<file path="config.mk">
export PLATFORM = ihp-sg13g2
export DESIGN_NAME = fios_res_collector
export DESIGN_NICKNAME = d
export VERILOG_FILES = /design/src/rtl/fios_pkg.sv /design/src/rtl/fios_word_sub.sv /design/src/rtl/fios_res_collector.sv
export SDC_FILE = /design/constraint.sdc
export NUM_CORES = 1
export LEC_CHECK = 0
export BUFFER_PORTS_ARGS = -buffer_cell sg13g2_buf_2
export CAP_MARGIN = 20
export CORE_UTILIZATION = 53
export DETAILED_ROUTE_END_ITERATION = 12
export GPL_ROUTABILITY_DRIVEN = 0
export PLACE_DENSITY = 0.76
export SYNTH_ARGS = -nofsm -noshare
export SYNTH_HDL_FRONTEND = slang
export SYNTH_SLANG_ARGS = --single-unit
export TNS_END_PERCENT = 20
</file>
<file path="constraint.sdc">
create_clock -name clock_i -period 2.8 [get_ports clock_i]
set_input_delay 0.42 -clock clock_i [delete_from_list [all_inputs] [get_ports clock_i]]
set_output_delay 0.42 -clock clock_i [all_outputs]
set_load 0.01 [all_outputs]
</file>
<file path="src/rtl/fios_pkg.sv">
// ---------------------------------------------------------------------------
// fios_pkg : shared types for the FIOS result path
// Rev 1.0
// ---------------------------------------------------------------------------
`default_nettype none

package fios_pkg;

  localparam int WORD_W = 17;

  typedef logic [WORD_W-1:0] word_t;

  typedef enum logic [1:0] {
    IDLE    = 2'd0,
    COLLECT = 2'd1,
    HOLD    = 2'd2
  } collector_state_t;

endpackage

`default_nettype wire

</file>
<file path="src/rtl/fios_word_sub.sv">
// ---------------------------------------------------------------------------
// fios_word_sub : 17-bit subtract-with-borrow slice (diff = a - b - borrow_in)
// Rev 1.0
// ---------------------------------------------------------------------------
`default_nettype none

module fios_word_sub
  import fios_pkg::*;
(
  input  logic  [WORD_W-1:0] a,
  input  logic  [WORD_W-1:0] b,
  input  logic               borrow_in,
  output logic  [WORD_W-1:0] diff,
  output logic               borrow_out
);

  logic [WORD_W:0] wide;

  // One extra bit catches the borrow as the sign of the widened difference
  assign wide       = {1'b0, a} - {1'b0, b} - {{WORD_W{1'b0}}, borrow_in};
  assign diff       = wide[WORD_W-1:0];
  assign borrow_out = wide[WORD_W];

endmodule

`default_nettype wire

</file>
<file path="src/rtl/fios_res_collector.sv">
// ---------------------------------------------------------------------------
// fios_res_collector : reassembles FIOS result words and applies final -p
// Rev 1.0
// ---------------------------------------------------------------------------
`default_nettype none

module fios_res_collector
  import fios_pkg::*;
#(
  parameter int s         = 8,
  parameter bit FINAL_SUB = 1'b1
) (
  input  logic                clock_i,
  input  logic                reset_i,
  input  logic                res_valid_i,
  input  logic [WORD_W-1:0]   res_word_i,
  input  logic [s*WORD_W-1:0] p_full_i,
  output logic [s*WORD_W-1:0] result_o,
  output logic                result_valid_o,
  input  logic                result_ready_i,
  output logic                busy_o,
  output logic                overrun_o
);

  localparam int W  = s * WORD_W;
  localparam int IW = (s > 1) ? $clog2(s) : 1;

  collector_state_t state;
  logic [IW-1:0]    idx;
  logic             borrow;
  logic [W-1:0]     r_acc;
  logic [W-1:0]     d_acc;
  logic [W-1:0]     p_lat;
  logic [W-1:0]     result;
  logic             result_valid;
  logic             overrun;

  logic             accept;
  logic             first;
  logic             last;
  logic [IW-1:0]    cur_idx;
  word_t            sub_b;
  logic             sub_bin;
  word_t            sub_diff;
  logic             sub_bout;
  logic [W-1:0]     r_next;
  logic [W-1:0]     d_next;
  logic [W-1:0]     sel;

  // HOLD only takes a word when the held result leaves in the same cycle
  assign accept  = res_valid_i && ((state != HOLD) || result_ready_i);
  assign first   = (state != COLLECT);
  assign cur_idx = first ? '0 : idx;
  assign last    = (cur_idx == IW'(s - 1));
  // Word 0 arrives before p is latched, so it reads the modulus port directly
  assign sub_b   = first ? p_full_i[WORD_W-1:0] : p_lat[int'(cur_idx)*WORD_W +: WORD_W];
  assign sub_bin = first ? 1'b0 : borrow;

  fios_word_sub u_word_sub (
    .a          (res_word_i),
    .b          (sub_b),
    .borrow_in  (sub_bin),
    .diff       (sub_diff),
    .borrow_out (sub_bout)
  );

  always_comb begin
    r_next = r_acc;
    d_next = d_acc;
    r_next[int'(cur_idx)*WORD_W +: WORD_W] = res_word_i;
    d_next[int'(cur_idx)*WORD_W +: WORD_W] = sub_diff;
    sel = (FINAL_SUB && !sub_bout) ? d_next : r_next;
  end

  always_ff @(posedge clock_i) begin
    if (reset_i) begin
      state        <= IDLE;
      idx          <= '0;
      borrow       <= 1'b0;
      r_acc        <= '0;
      d_acc        <= '0;
      p_lat        <= '0;
      result       <= '0;
      result_valid <= 1'b0;
      overrun      <= 1'b0;
    end else begin
      case (state)
        HOLD: begin
          if (result_ready_i) begin
            result_valid <= 1'b0;
            state        <= IDLE;
          end else if (res_valid_i) begin
            overrun <= 1'b1;
          end
        end
        default: ;
      endcase

      // Word acceptance overrides the HOLD->IDLE step for back-to-back results
      if (accept) begin
        r_acc  <= r_next;
        d_acc  <= d_next;
        borrow <= sub_bout;
        if (first) p_lat <= p_full_i;
        if (last) begin
          state        <= HOLD;
          idx          <= '0;
          result       <= sel;
          result_valid <= 1'b1;
        end else begin
          state <= COLLECT;
          idx   <= cur_idx + IW'(1);
        end
      end
    end
  end

  assign result_o       = result;
  assign result_valid_o = result_valid;
  assign busy_o         = (state == COLLECT);
  assign overrun_o      = overrun;

endmodule

`default_nettype wire

</file>
# == Yosys cells after proc, flatten, opt, wreduce, memory -nomap -nowiden ==
# Cells that the tools add are included.
# op_classes
n_eq_ne,5
shifts,4
bitwise,1
n_reduce_logical,8
n_mul,1
n_mux,15
n_addsub,4
# op_table
op,count
$bwmux 136,2
$shiftx 17x33->136,2
$mux 136,1
$shift 17x33->136 const A,1
$shiftx 136x32->17,1
$neg 8->33,1
$sub 17x17->18,1
$sub 18x1->18,1
$mux 17,1
$mul 3x5->8 const B,1
$mux 2,4
$mux 3,2
$reduce_and 2->1,3
$mux 1,5
$reduce_bool 2->1,2
$add 3x1->3 const B,1
$eq 3x3->1 const B,1
$reduce_and 3->1,1
$eq 2x1->1 const B,1
$eq 2x2->1 const B,1
$ne 2x1->1 const B,1
$ne 2x2->1 const B,1
$logic_and 1x1->1,1
$logic_or 1x1->1,1
$not 1->1,1
# totals
word_cells,47
inputBits,157
ff_bits,552

# == Depth between registers and ports, before layout ==
# Gate-level depths: netlist of the first run.
# depth
ltp_word,10
depth_mapped,23
depth_no_buf,14

# == By module ==
# From an unflattened synthesis of the first run, not the netlist that was laid out.
# hier_totals
hier_cells,2865
hier_area_um2,49377.6
# by_module_without_submodules
mod,cells_per_inst,instances,seq_area_each_um2,area_each_um2
fios_res_collector,2709,1,25376.2,47748.4
fios_word_sub,156,1,0.0,1629.2

# == Least setup slack after synthesis of the first run ==
# Ideal clock, no wire load.
# synth_timing
kind,register to register
startpoint,reg state[1]
endpoint,reg result[62] (netlist: result_o[62])
setup_time_ns,0.119
path_slack_ns,0.124
arrival_time_ns,2.557
path_stages_with_launch,23
path_cell_list,dfrbpq_1 -> buf_8 -> nand2b_2 -> buf_8 -> inv_8 -> buf_16 -> nand4_1 -> and2_1 -> buf_4 -> or4_1 -> buf_4 -> or2_1 -> o21ai_1 -> nand4_1 -> a22oi_1 -> buf_2 -> o21ai_1 -> a221oi_1 -> buf_8 -> buf_16 -> mux2_2 -> mux2_1 -> a21o_1
# synth_via
elab_chain_cells,10
elab_cells_between_ends,20
# synth_rtl
element,line_no,source
from (decl),fios_res_collector.sv:28,collector_state_t state;
from (signal assigned),fios_res_collector.sv:77,state <= IDLE;
from (signal assigned),fios_res_collector.sv:91,state <= IDLE;
from (signal assigned),fios_res_collector.sv:106,state <= HOLD;
$ne 2x1->1,fios_res_collector.sv:52,assign first = (state != COLLECT);
$mux 3,fios_res_collector.sv:53,assign cur_idx = first ? '0 : idx;
$mul 3x5->8,"fios_res_collector.sv:56, fios_res_collector.sv:70, fios_res_collector.sv:71",
$shiftx 136x32->17,fios_res_collector.sv:56,assign sub_b = first ? p_full_i[WORD_W-1:0] : p_lat[int'(cur_idx)*WORD_W +: WORD_W];
$mux 17,fios_res_collector.sv:56,
$sub 17x17->18,fios_word_sub.sv:20,"assign wide = {1'b0, a} - {1'b0, b} - {{WORD_W{1'b0}}, borrow_in};"
$sub 18x1->18,fios_word_sub.sv:20,
$shiftx 17x33->136,fios_res_collector.sv:71,d_next[int'(cur_idx)*WORD_W +: WORD_W] = sub_diff;
$bwmux 136,fios_res_collector.sv:71,
$mux 136,fios_res_collector.sv:72,sel = (FINAL_SUB && !sub_bout) ? d_next : r_next;
to (signal assigned),fios_res_collector.sv:108,result <= sel;
to (decl),fios_res_collector.sv:34,logic [W-1:0] result;
# Several ways; a longest one is shown, not always the timed one.
# A chain may end at the register's enable or synchronous reset.

# == Worst setup path after layout of the first run ==
# layout_timing
startpoint,reg idx[0]
endpoint,reg result[22] (netlist: result_o[22])
# layout_via
elab_chain_cells,9
elab_cells_between_ends,15
# layout_rtl
element,line_no,source
from (decl),fios_res_collector.sv:29,logic [IW-1:0] idx;
from (signal assigned),fios_res_collector.sv:112,idx <= cur_idx + IW'(1);
$mux 3 (*),fios_res_collector.sv:53,
$mul 3x5->8,"fios_res_collector.sv:56, fios_res_collector.sv:70, fios_res_collector.sv:71",
$shiftx 136x32->17,fios_res_collector.sv:56,
$mux 17,fios_res_collector.sv:56,
$sub 17x17->18,fios_word_sub.sv:20,
$sub 18x1->18,fios_word_sub.sv:20,
$shiftx 17x33->136,fios_res_collector.sv:71,
$bwmux 136,fios_res_collector.sv:71,
$mux 136,fios_res_collector.sv:72,
# Mark *: on every way between the ends. The rest lies on a longest branch, timed or not.

==> impl_metrics.tcl, run 1 <==
set metrics [dict create \
    cts_tree "done" \
    clkTransAtPathRegs_ns 0.03 \
    clkPwrFrac 0.374 \
    combPwrFrac 0.106 \
    drv_fanout 1 \
    pin_count 296 \
    synth-main-ff-cell "dfrbpq_1" \
    drv_cap 0 \
    wl_per_cell_um 29.9 \
    drive_gt1_frac 0.159 \
    die_y_um 344 \
    final_area_sq_mm 0.0631 \
    place_area_sq_mm 0.0576 \
    yosysTopAreaCell "dfrbpq_1" \
    skew_ns 0.0285 \
    grt_use_total 0.135 \
    finalHoldViolations 0 \
    antenna_found_initial 0 \
    drtIter0Drc 1673 \
    dp.cells 4062 \
    status "finished with violations" \
    synthesis.area_sq_mm 0.0504 \
    multi_input_area_sq_mm 0.0216 \
    grt_pass1_wl_um 183000 \
    rows 81 \
    final_nets 4342 \
    ys_seq_elements 518 \
    grt_max_degree 17 \
    clock-sinks 518 \
    switching_share 0.183 \
    drc 0 \
    slew_headroom 0.750 \
    netlist_instances 3101 \
    synth_cell_types 42 \
    grt_overflow 0 \
    root_buffer "buf_16" \
    worst_pin_slew_ns 0.627 \
    period_share 1.07 \
    avgSynthCellArea_sq_um 16.3 \
    critical_path_required_ns 3.03 \
    seqPwrFrac 0.520 \
    path_buf_inv 9 \
    cp_data_arrival_time_ns 3.22 \
    clk_latency_ns 0.35 \
    first_pass_iters 7 \
    synth_top_area_frac 0.503 \
    regArea_sq_mm 0.0254 \
    h-tree-depth 4 \
    area_growth_pct 25.0 \
    maxSlewViolCount 0 \
    synth_top_cells_by_area "dfrbpq_1 50%, nand2_1 10%, a21oi_1 7.5%" \
    final_cells 4199 \
    n_tap_cell 0 \
    crit_fanout 8 \
    nFillCells 4488 \
    pwr_density_cell_mw_per_mm2 314 \
    core_area_sq_mm 0.0944 \
    initial_utilization 0.535 \
    setup_viol 133 \
    hp-class "in2reg" \
    crit_chain "buf_8 -> buf_8 -> buf_4 -> a221oi_1 -> buf_2 -> buf_1 -> nor4_1 -> a221oi_1 -> a22oi_1 -> or3_1 -> nand4_1 -> a22oi_1 -> o21ai_1 -> a221oi_1 -> buf_1 -> buf_8 -> buf_8 -> buf_4 -> mux2_1 -> mux2_1 -> a21o_1" \
    violations "max-fanout violations, negative setup slack" \
    vias 24966 \
    rsz0062_at_grt "true" \
    internal_power_mw 16.2 \
    critical-path-top-delay-family "compound AO/OA/AOI/OAI gates" \
    yosysWarnings 1 \
    ys_seq_area_frac 0.503 \
    dieArea_sq_mm 0.118 \
    die_width_um 344 \
    cts_buffer_depth 3 \
    p_leak_nw 2360 \
    slowest_stage "dfrbpq_2" \
    fin_tns_setup_ns -11.00 \
    start_kind "flip-flop" \
    final.setup.worst_slack_ns -0.185 \
    cts_inserted_buffers 82 \
    io_buffers 295 \
    cp-end-kind "flip-flop" \
    hpwl_um 96600 \
    grt_pass1_vias 24733 \
    antenna_cells 0 \
    max_freq_mhz 335 \
    layout_common_cells "721 x nand2_1, 518 x tiehi, 515 x dfrbpq_1" \
    period_minus_slack_ns 2.98 \
    cp_common_cell "buf_8" \
    vias_per_cell 5.95 \
    ir_drop_mv 10.2 \
    drt-total-wl_um 126000 \
    final_common_cell "nand2_1" \
    p_sw_mw 3.64 \
    path_class "reg2reg" \
    cp_slowest_stage_delay_ns 0.21 \
    antenna_left 0 \
]
-- state kept, by name, indices dropped and copies added (netlist names) --
register and count:
borrow 1, d_acc 119, idx 3, overrun_o 1
p_lat 136, r_acc 119, result_o 136, result_valid_o 1
state 2
-- synth_stat cells (19+ instances only) --
cell	instances
a21o_1	23
a21oi_1	416
a221oi_1	22
a22oi_1	24
and2_1	42
and3_1	24
buf_1	227
buf_2	27
buf_4	33
buf_8	26
dfrbpq_1	518
inv_1	39
mux2_1	122
mux4_1	32
nand2_1	728
nand2b_1	26
nand3_1	48
nor2_1	338
nor3_1	77
nor3_2	50
o21ai_1	105
xnor2_1	19
-- timing repair --
action	4_1_cts	5_1_grt
hold buffers	0	0
cloned	0	0
resized for setup	12	120
setup endpoints to repair	156	163
hold endpoints to repair	0	0
setup buffers	15	25
pin swaps	10	47
-- per-layer routing --
metal | wire length (um) | up-vias | global-route usage
Metal3 | 55800 | 987 | 0.218
Metal1 | - | 12444 | -
Metal4 | 8570 | 14 | 0.0112
Metal5 | 119 | - | 0
Metal2 | 61200 | 11521 | 0.322
-- layout make-up --
class	instances	share of cell area
sequential	518	0.402
tie	518	0.0596
timing repair buffer	810	0.121
clock inverter	1	0.000115
multi-input combinational	2213	0.343
inverter	42	0.00409
clock buffer	97	0.0698
-- worst paths after layout --
path	start	to	slack, ns	depth (start not counted)
worst max-delay path	idx[0]	result_o[22]	-0.18	21
worst min-delay path	p_full_i[123]	p_lat[123]	0.25	3
worst min register to register	d_acc[45]	d_acc[45]	0.29	2
worst max register to register	idx[0]	result_o[22]	-0.18	21
-- through the flow --
| step | power [mW] | hold WS (ns) | util | setup WS, ns |
|---|---|---|---|---|
| 3_3_place_gp | 12.3 | 0.283 | 0.611 | -0.0712 |
| 3_5_place_dp | 12.3 | 0.288 | 0.611 | -0.291 |
| 4_1_cts | 19.7 | 0.204 | 0.659 | 0.00296 |
| 2_1_floorplan | 11.6 | 0.274 | - | 0.124 |
| 5_1_grt | 20.2 | 0.127 | 0.668 | -0.172 |
| 6_report | 19.8 | 0.250 | 0.668 | -0.185 |
-- worst min-delay path: cells and delay by family --
family | cells | cell delay (ns)
simple gates | 1 | 0.03
buf+inv | 1 | 0.06
compound gates | 1 | 0.05
-- logic make-up (layout without fill, tap and decap cells) --
group | Yosys count | in the layout | share of synthesized area
flops | 518 | 518 | 0.503
other cells | 1 | 518 | 0.000144
simple gates | 1425 | 1425 | 0.231
xor+xnor | 31 | 31 | 0.00892
buf+inv | 369 | 950 | 0.0742
compound gates | 602 | 602 | 0.114
mux | 155 | 155 | 0.0684
-- power by group through the flow --
stage	Combinational, mW	Sequential, mW	Clock, mW
CTS	1.94	10.3	7.41
global route	2.24	10.3	7.68
detailed placement	1.91	10.4	0
floorplan	1.26	10.4	0
global placement	1.89	10.4	0
finish	2.09	10.3	7.41
(Power assumes the default switching activity.)
==> run 2: changes to the inputs <==
- ABC_AREA: not set -> 1
- CORE_UTILIZATION: 53 -> 54
- MAX_ROUTING_LAYER: not set -> Metal4
- PLACE_DENSITY: 0.76 -> 0.77
==> run 2 against run 1 <==
Against the previous run: the flow still finishes with violations (max-fanout violations, negative setup slack); register-to-register slack lost 0.03 ns; setup slack lost 0.027 ns; combinational power is 15% higher; sequential power grew 8%; maximum frequency fell by 0.89%; non-clock buffer count is 113 higher; first-iteration DRC count rose by 20%; synthesized cell count up 11%; worst hold slack improved by 0.026 ns; sequential share of layout area is 0.12 points lower; critical endpoint is now d_acc[33].
==> impl_metrics.tcl, run 2 <==
set metrics [dict create \
    hpwl_um 105000 \
    pin_count 296 \
    final.setup.worst_slack_ns -0.211 \
    layout_common_cells "628 x a21oi_1, 543 x tiehi, 540 x dfrbpq_1" \
    synthesis.area_sq_mm 0.0515 \
    clk_latency_ns 0.35 \
    drive_gt1_frac 0.159 \
    yosysTopAreaCell "dfrbpq_1" \
    yosysWarnings 1 \
    yosysMostFrequentCell "a21oi_1" \
    drv_fanout 1 \
    cp_slowest_stage_delay_ns 0.19 \
    grt_pass1_wl_um 196000 \
    grt_pass1_vias 27889 \
    wl_per_cell_um 28.4 \
    ys_seq_area_frac 0.517 \
    h-tree-depth 4 \
    worst_pin_slew_ns 0.449 \
    nFillCells 4435 \
    clkTransAtPathRegs_ns 0.03 \
    place_area_sq_mm 0.0600 \
    synth_cell_types 30 \
    period_share 1.08 \
    cts_hold_buf 0 \
    rows 81 \
    synth-main-ff-cell "dfrbpq_1" \
    final_nets 4856 \
    max_freq_mhz 332 \
    die_width_um 344 \
    n_tap_cell 0 \
    crit_fanout 6 \
    critical_path_required_ns 3.02 \
    initial_utilization 0.546 \
    vias_per_cell 6.03 \
    slowest_stage "dfrbpq_2" \
    final_common_cell "a21oi_1" \
    grt_use_total 0.196 \
    cts_tree "done" \
    netlist_instances 3457 \
    final_area_sq_mm 0.0663 \
    synth_xor_area_frac 0.00846 \
    drtIter0Drc 2010 \
    path_buf_inv 7 \
    cp-end-kind "flip-flop" \
    antenna_left 0 \
    synth_comb_area_leader "compound AO/OA/AOI/OAI gates" \
    start_kind "flip-flop" \
    antenna_cells 0 \
    grt_max_degree 17 \
    antenna_found_initial 0 \
    io_buffers 295 \
    avgSynthCellArea_sq_um 14.9 \
    clock-sinks 543 \
    utilization 0.703 \
    first_pass_iters 5 \
    muxShareOfSynthArea 0 \
    maxSlewViolCount 0 \
    vias 28420 \
    dieArea_sq_mm 0.118 \
    drt-total-wl_um 134000 \
    hp-class "in2reg" \
    synth_simple_gate_area_frac 0.128 \
    cts_buffer_depth 3 \
    setup_viol 150 \
    cts_inserted_buffers 85 \
    p_leak_nw 2180 \
    area_growth_pct 28.8 \
    synth_top_area_frac 0.517 \
    synth_compound_area_frac 0.262 \
    synth_common_cells "706 x a21oi_1, 579 x nand2_1, 543 x dfrbpq_1, 534 x o21ai_1, 272 x inv_1" \
    critical-path-top-delay-family "simple AND/OR/NAND/NOR gates" \
    cp_common_cell "nand2_2" \
    drc 0 \
    finalHoldViolations 0 \
    die_y_um 344 \
    ys_seq_elements 543 \
    pwr_density_cell_mw_per_mm2 317 \
    period_minus_slack_ns 3.01 \
    synth_top_cells_by_area "dfrbpq_1 52%, a21oi_1 12%, o21ai_1 9.4%" \
    skew_ns 0.0295 \
    path_class "reg2reg" \
    slew_headroom 0.821 \
    drv_cap 0 \
    core_area_sq_mm 0.0944 \
    ir_drop_mv 8.49 \
    cp_data_arrival_time_ns 3.23 \
    grt_overflow 0 \
    violations "max-fanout violations, negative setup slack" \
    status "finished with violations" \
    root_buffer "buf_16" \
    rsz0062_at_grt "true" \
]
run 2: kinds of logic after synthesis:
| logic type | count (synthesis) |
|---|---|
| flip-flops | 543 |
| XOR/XNOR | 30 |
| AND/OR/NAND/NOR | 855 |
| buffers and inverters | 586 |
| other | 1 |
| AO/OA/AOI/OAI | 1442 |
run 2: area by class of cell:
cell class,instances,area (sq um),area share
clock buffer,97,4400,0.0664
clock inverter,1,5.44,0.0000821
inverter,276,1560,0.0235
multi-input combinational,2327,21300,0.321
sequential,543,26600,0.401
tie,543,3940,0.0594
timing repair buffer,923,8480,0.128
run 2: what timing repair did:
action                     in CTS  in global routing
gates cloned                    0                  0
pin swaps                      11                 69
gates resized for setup        35                254
setup buffers                  12                 36
setup endpoints to repair     137                197
run 2: worst min-delay path, cell delays in order:
cell and delay (ns):
buf_2 0.06, o21ai_1 0.08, a21oi_1 0.03
run 2: stage by stage:
| step | TNS (ns) | cells | hold WS, ns | setup slack (ns) | power [mW] |
|---|---|---|---|---|---|
| final | -17.04 | 4710 | 0.276 | -0.211 | 21.0 |
| after global routing | -61.25 | 4710 | 0.148 | -0.480 | 21.5 |
| after CTS | 0 | 4674 | 0.230 | 0.00216 | 20.6 |
| after detailed placement | -7.03 | 4565 | 0.273 | -0.208 | 13.2 |
| after global placement | -1.51 | 4564 | 0.271 | -0.0725 | 13.1 |
| after floorplan | 0 | 3999 | 0.266 | 0.251 | 12.4 |
run 2: routing by layer:
| metal | routed length, um | vias up | track usage |
|---|---|---|---|
| Metal5 | 0 | - | - |
| Metal3 | 62000 | 1199 | 0.239 |
| Metal1 | - | 14125 | - |
| Metal4 | 8930 | 0 | 0.00724 |
| Metal2 | 62900 | 13096 | 0.332 |
run 2: report_power, final:
part,total (mW),switching [mW],internal (mW)
Clock,7.49,2.47,5.03
Sequential,11.1,0.151,11.0
Combinational,2.40,1.48,0.918
Total,21.0,4.10,16.9
run 2: final timing paths:
| check | startpoint | endpoint | slack [ns] | cells past startpoint |
|---|---|---|---|---|
| hold reg to reg | overrun_o | overrun_o | 0.28 | 2 |
| setup reg to reg | state[1] | d_acc[33] | -0.21 | 30 |
| hold / removal | p_full_i[22] | p_lat[22] | 0.28 | 3 |
| setup / recovery | state[1] | d_acc[33] | -0.21 | 30 |
==> run 3: changes to the inputs <==
- CTS_CLUSTER_DIAMETER: not set -> 200
- SETUP_SLACK_MARGIN: not set -> 0.2
==> run 3 against run 2 <==
Against the previous run: the flow still finishes with violations (max-fanout violations, negative setup slack); worst hold slack improved by 0.0024 ns; utilization increased by 1.2 points; non-clock buffer count increased by 52; maximum frequency decreased by 3.0%; largest cell class unchanged.
==> impl_metrics.tcl, run 3 (synthesis gave the netlist of run 2 again) <==
set metrics [dict create \
    final.setup.worst_slack_ns -0.303 \
    clkPwrFrac 0.353 \
    drive_gt1_frac 0.182 \
    cp_data_arrival_time_ns 3.31 \
    combPwrFrac 0.123 \
    maxSlewViolCount 0 \
    rsz0062_at_grt "true" \
    clkTransAtPathRegs_ns 0.03 \
    place_area_sq_mm 0.0600 \
    multi_input_area_sq_mm 0.0217 \
    final_common_cell "a21oi_1" \
    wl_metal4_um 9830 \
    finalHoldWorstSlack_ns 0.278 \
    p_leak_nw 2150 \
    p_sw_mw 4.19 \
    grt_overflow 0 \
    die_y_um 344 \
    cp_slowest_stage_delay_ns 0.19 \
    violations "max-fanout violations, negative setup slack" \
    dp.cells 4565 \
    hp-start "p_full_i[22]" \
    rows 81 \
    place_worst_setup_slack_ns -0.208 \
    period_share 1.11 \
    root_buffer "buf_16" \
    final_cells 4762 \
    status "finished with violations" \
    n_tap_cell 0 \
    cts_buffer_depth 3 \
    final_area_sq_mm 0.0675 \
    drv_fanout 1 \
    area_growth_pct 31.0 \
    final_nets 4908 \
    grt_use_total 0.199 \
    pwr_density_cell_mw_per_mm2 315 \
    slew_headroom 0.809 \
    antenna_cells 0 \
    die_width_um 344 \
    cts_tree "done" \
    start_kind "flip-flop" \
    grt_pass1_vias 28168 \
    first_pass_iters 5 \
    utilization 0.715 \
    seqPwrFrac 0.524 \
    worst_pin_slew_ns 0.478 \
    drtIter0Drc 2215 \
    routedLengthmetal2_um 64400 \
    path_class "reg2reg" \
    max_freq_mhz 322 \
    io_buffers 295 \
    vias 28998 \
    h-tree-depth 4 \
    setup_viol 179 \
    grt_max_degree 17 \
    dieArea_sq_mm 0.118 \
    nFillCells 4283 \
    cp-end-kind "flip-flop" \
    skew_ns 0.0308 \
    wl_metal3_um 62800 \
    wl_per_cell_um 28.8 \
    fin_tns_setup_ns -24.03 \
    pin_count 296 \
    ir_drop_mv 12.4 \
    crit_fanout 5 \
    clock-sinks 543 \
    clk_latency_ns 0.35 \
    grt_pass1_wl_um 199000 \
    slowest_stage "dfrbpq_2" \
    switching_share 0.197 \
    finalPower_mw 21.2 \
    internal_power_mw 17.0 \
    initial_utilization 0.546 \
    cp_common_cell "nand2_2" \
    drt-total-wl_um 137000 \
    antenna_found_initial 0 \
    cts_inserted_buffers 85 \
    cts_hold_buf 0 \
    crit-reg2reg-launch "state[1]" \
    hpwl_um 105000 \
    hp-class "in2reg" \
    regArea_sq_mm 0.0266 \
    drc 0 \
    finalHoldViolations 0 \
    drv_cap 0 \
    critical_path_required_ns 3.01 \
    period_minus_slack_ns 3.10 \
    startpoint "state[1]" \
    vias_per_cell 6.09 \
    layout_common_cells "589 x a21oi_1, 543 x tiehi, 540 x dfrbpq_1" \
    antenna_left 0 \
    core_area_sq_mm 0.0944 \
]
[run 3: changes by cell type in the layout (fill, tap and decap cells not counted), moves of 5 or more]
| cell | previous run | this run |
|---|---|---|
| buf_8 | 42 | 52 |
| nand2_2 | 110 | 143 |
| inv_1 | 266 | 255 |
| nor2_1 | 102 | 88 |
| inv_2 | 8 | 16 |
| nor2_2 | 13 | 27 |
| nand2_1 | 492 | 459 |
| buf_16 | 105 | 110 |
| a21oi_2 | 82 | 121 |
| buf_1 | 496 | 537 |
| a21oi_1 | 628 | 589 |
[run 3: repair_timing]
action | CTS | global route
pin swaps | 51 | 98
endpoints found under the setup margin | 190 | 249
hold endpoints to repair | 0 | 0
setup buffers | 57 | 42
gates resized for setup | 128 | 301
[run 3: layer usage]
| layer | vias up | part of all wire | GRT usage |
|---|---|---|---|
| Metal1 | 14218 | - | - |
| Metal3 | 1317 | 0.46 | 0.241 |
| Metal5 | - | 0 | - |
| Metal2 | 13463 | 0.47 | 0.338 |
| Metal4 | 0 | 0.072 | 0.00721 |
[run 3: layout make-up]
type,count,area share
clock buffers,97,0.0652
repair buffers,975,0.136
flip-flops and latches,543,0.394
multi-input cells,2327,0.322
tie cells,543,0.0584
inverters,276,0.0235
clock inverters,1,0.0000807
[run 3: path summary, 6_finish.rpt]
path	endpoint	slack, ns	depth (start not counted)
min	p_lat[22]	0.28	3
min reg2reg	overrun_o	0.28	2
max reg2reg	result_o[115]	-0.30	34
max	result_o[115]	-0.30	34
[run 3: worst max-delay path, delay by kind of cell (launching register included)]
family | cells | cell delay [ns]
flip-flops | 1 | 0.19
AND/OR/NAND/NOR | 21 | 1.58
XOR/XNOR | 1 | 0.10
AO/OA/AOI/OAI | 5 | 0.48
buffers and inverters | 7 | 0.61
[run 3: power by group through the flow]
| stage | combinational (mW) | clock [mW] | sequential (mW) |
|---|---|---|---|
| finish | 2.60 | 7.50 | 11.1 |
| global placement | 1.95 | 0 | 11.2 |
| CTS | 2.20 | 7.49 | 11.1 |
| detailed placement | 1.99 | 0 | 11.2 |
| global route | 2.79 | 7.78 | 11.2 |
| floorplan | 1.28 | 0 | 11.1 |
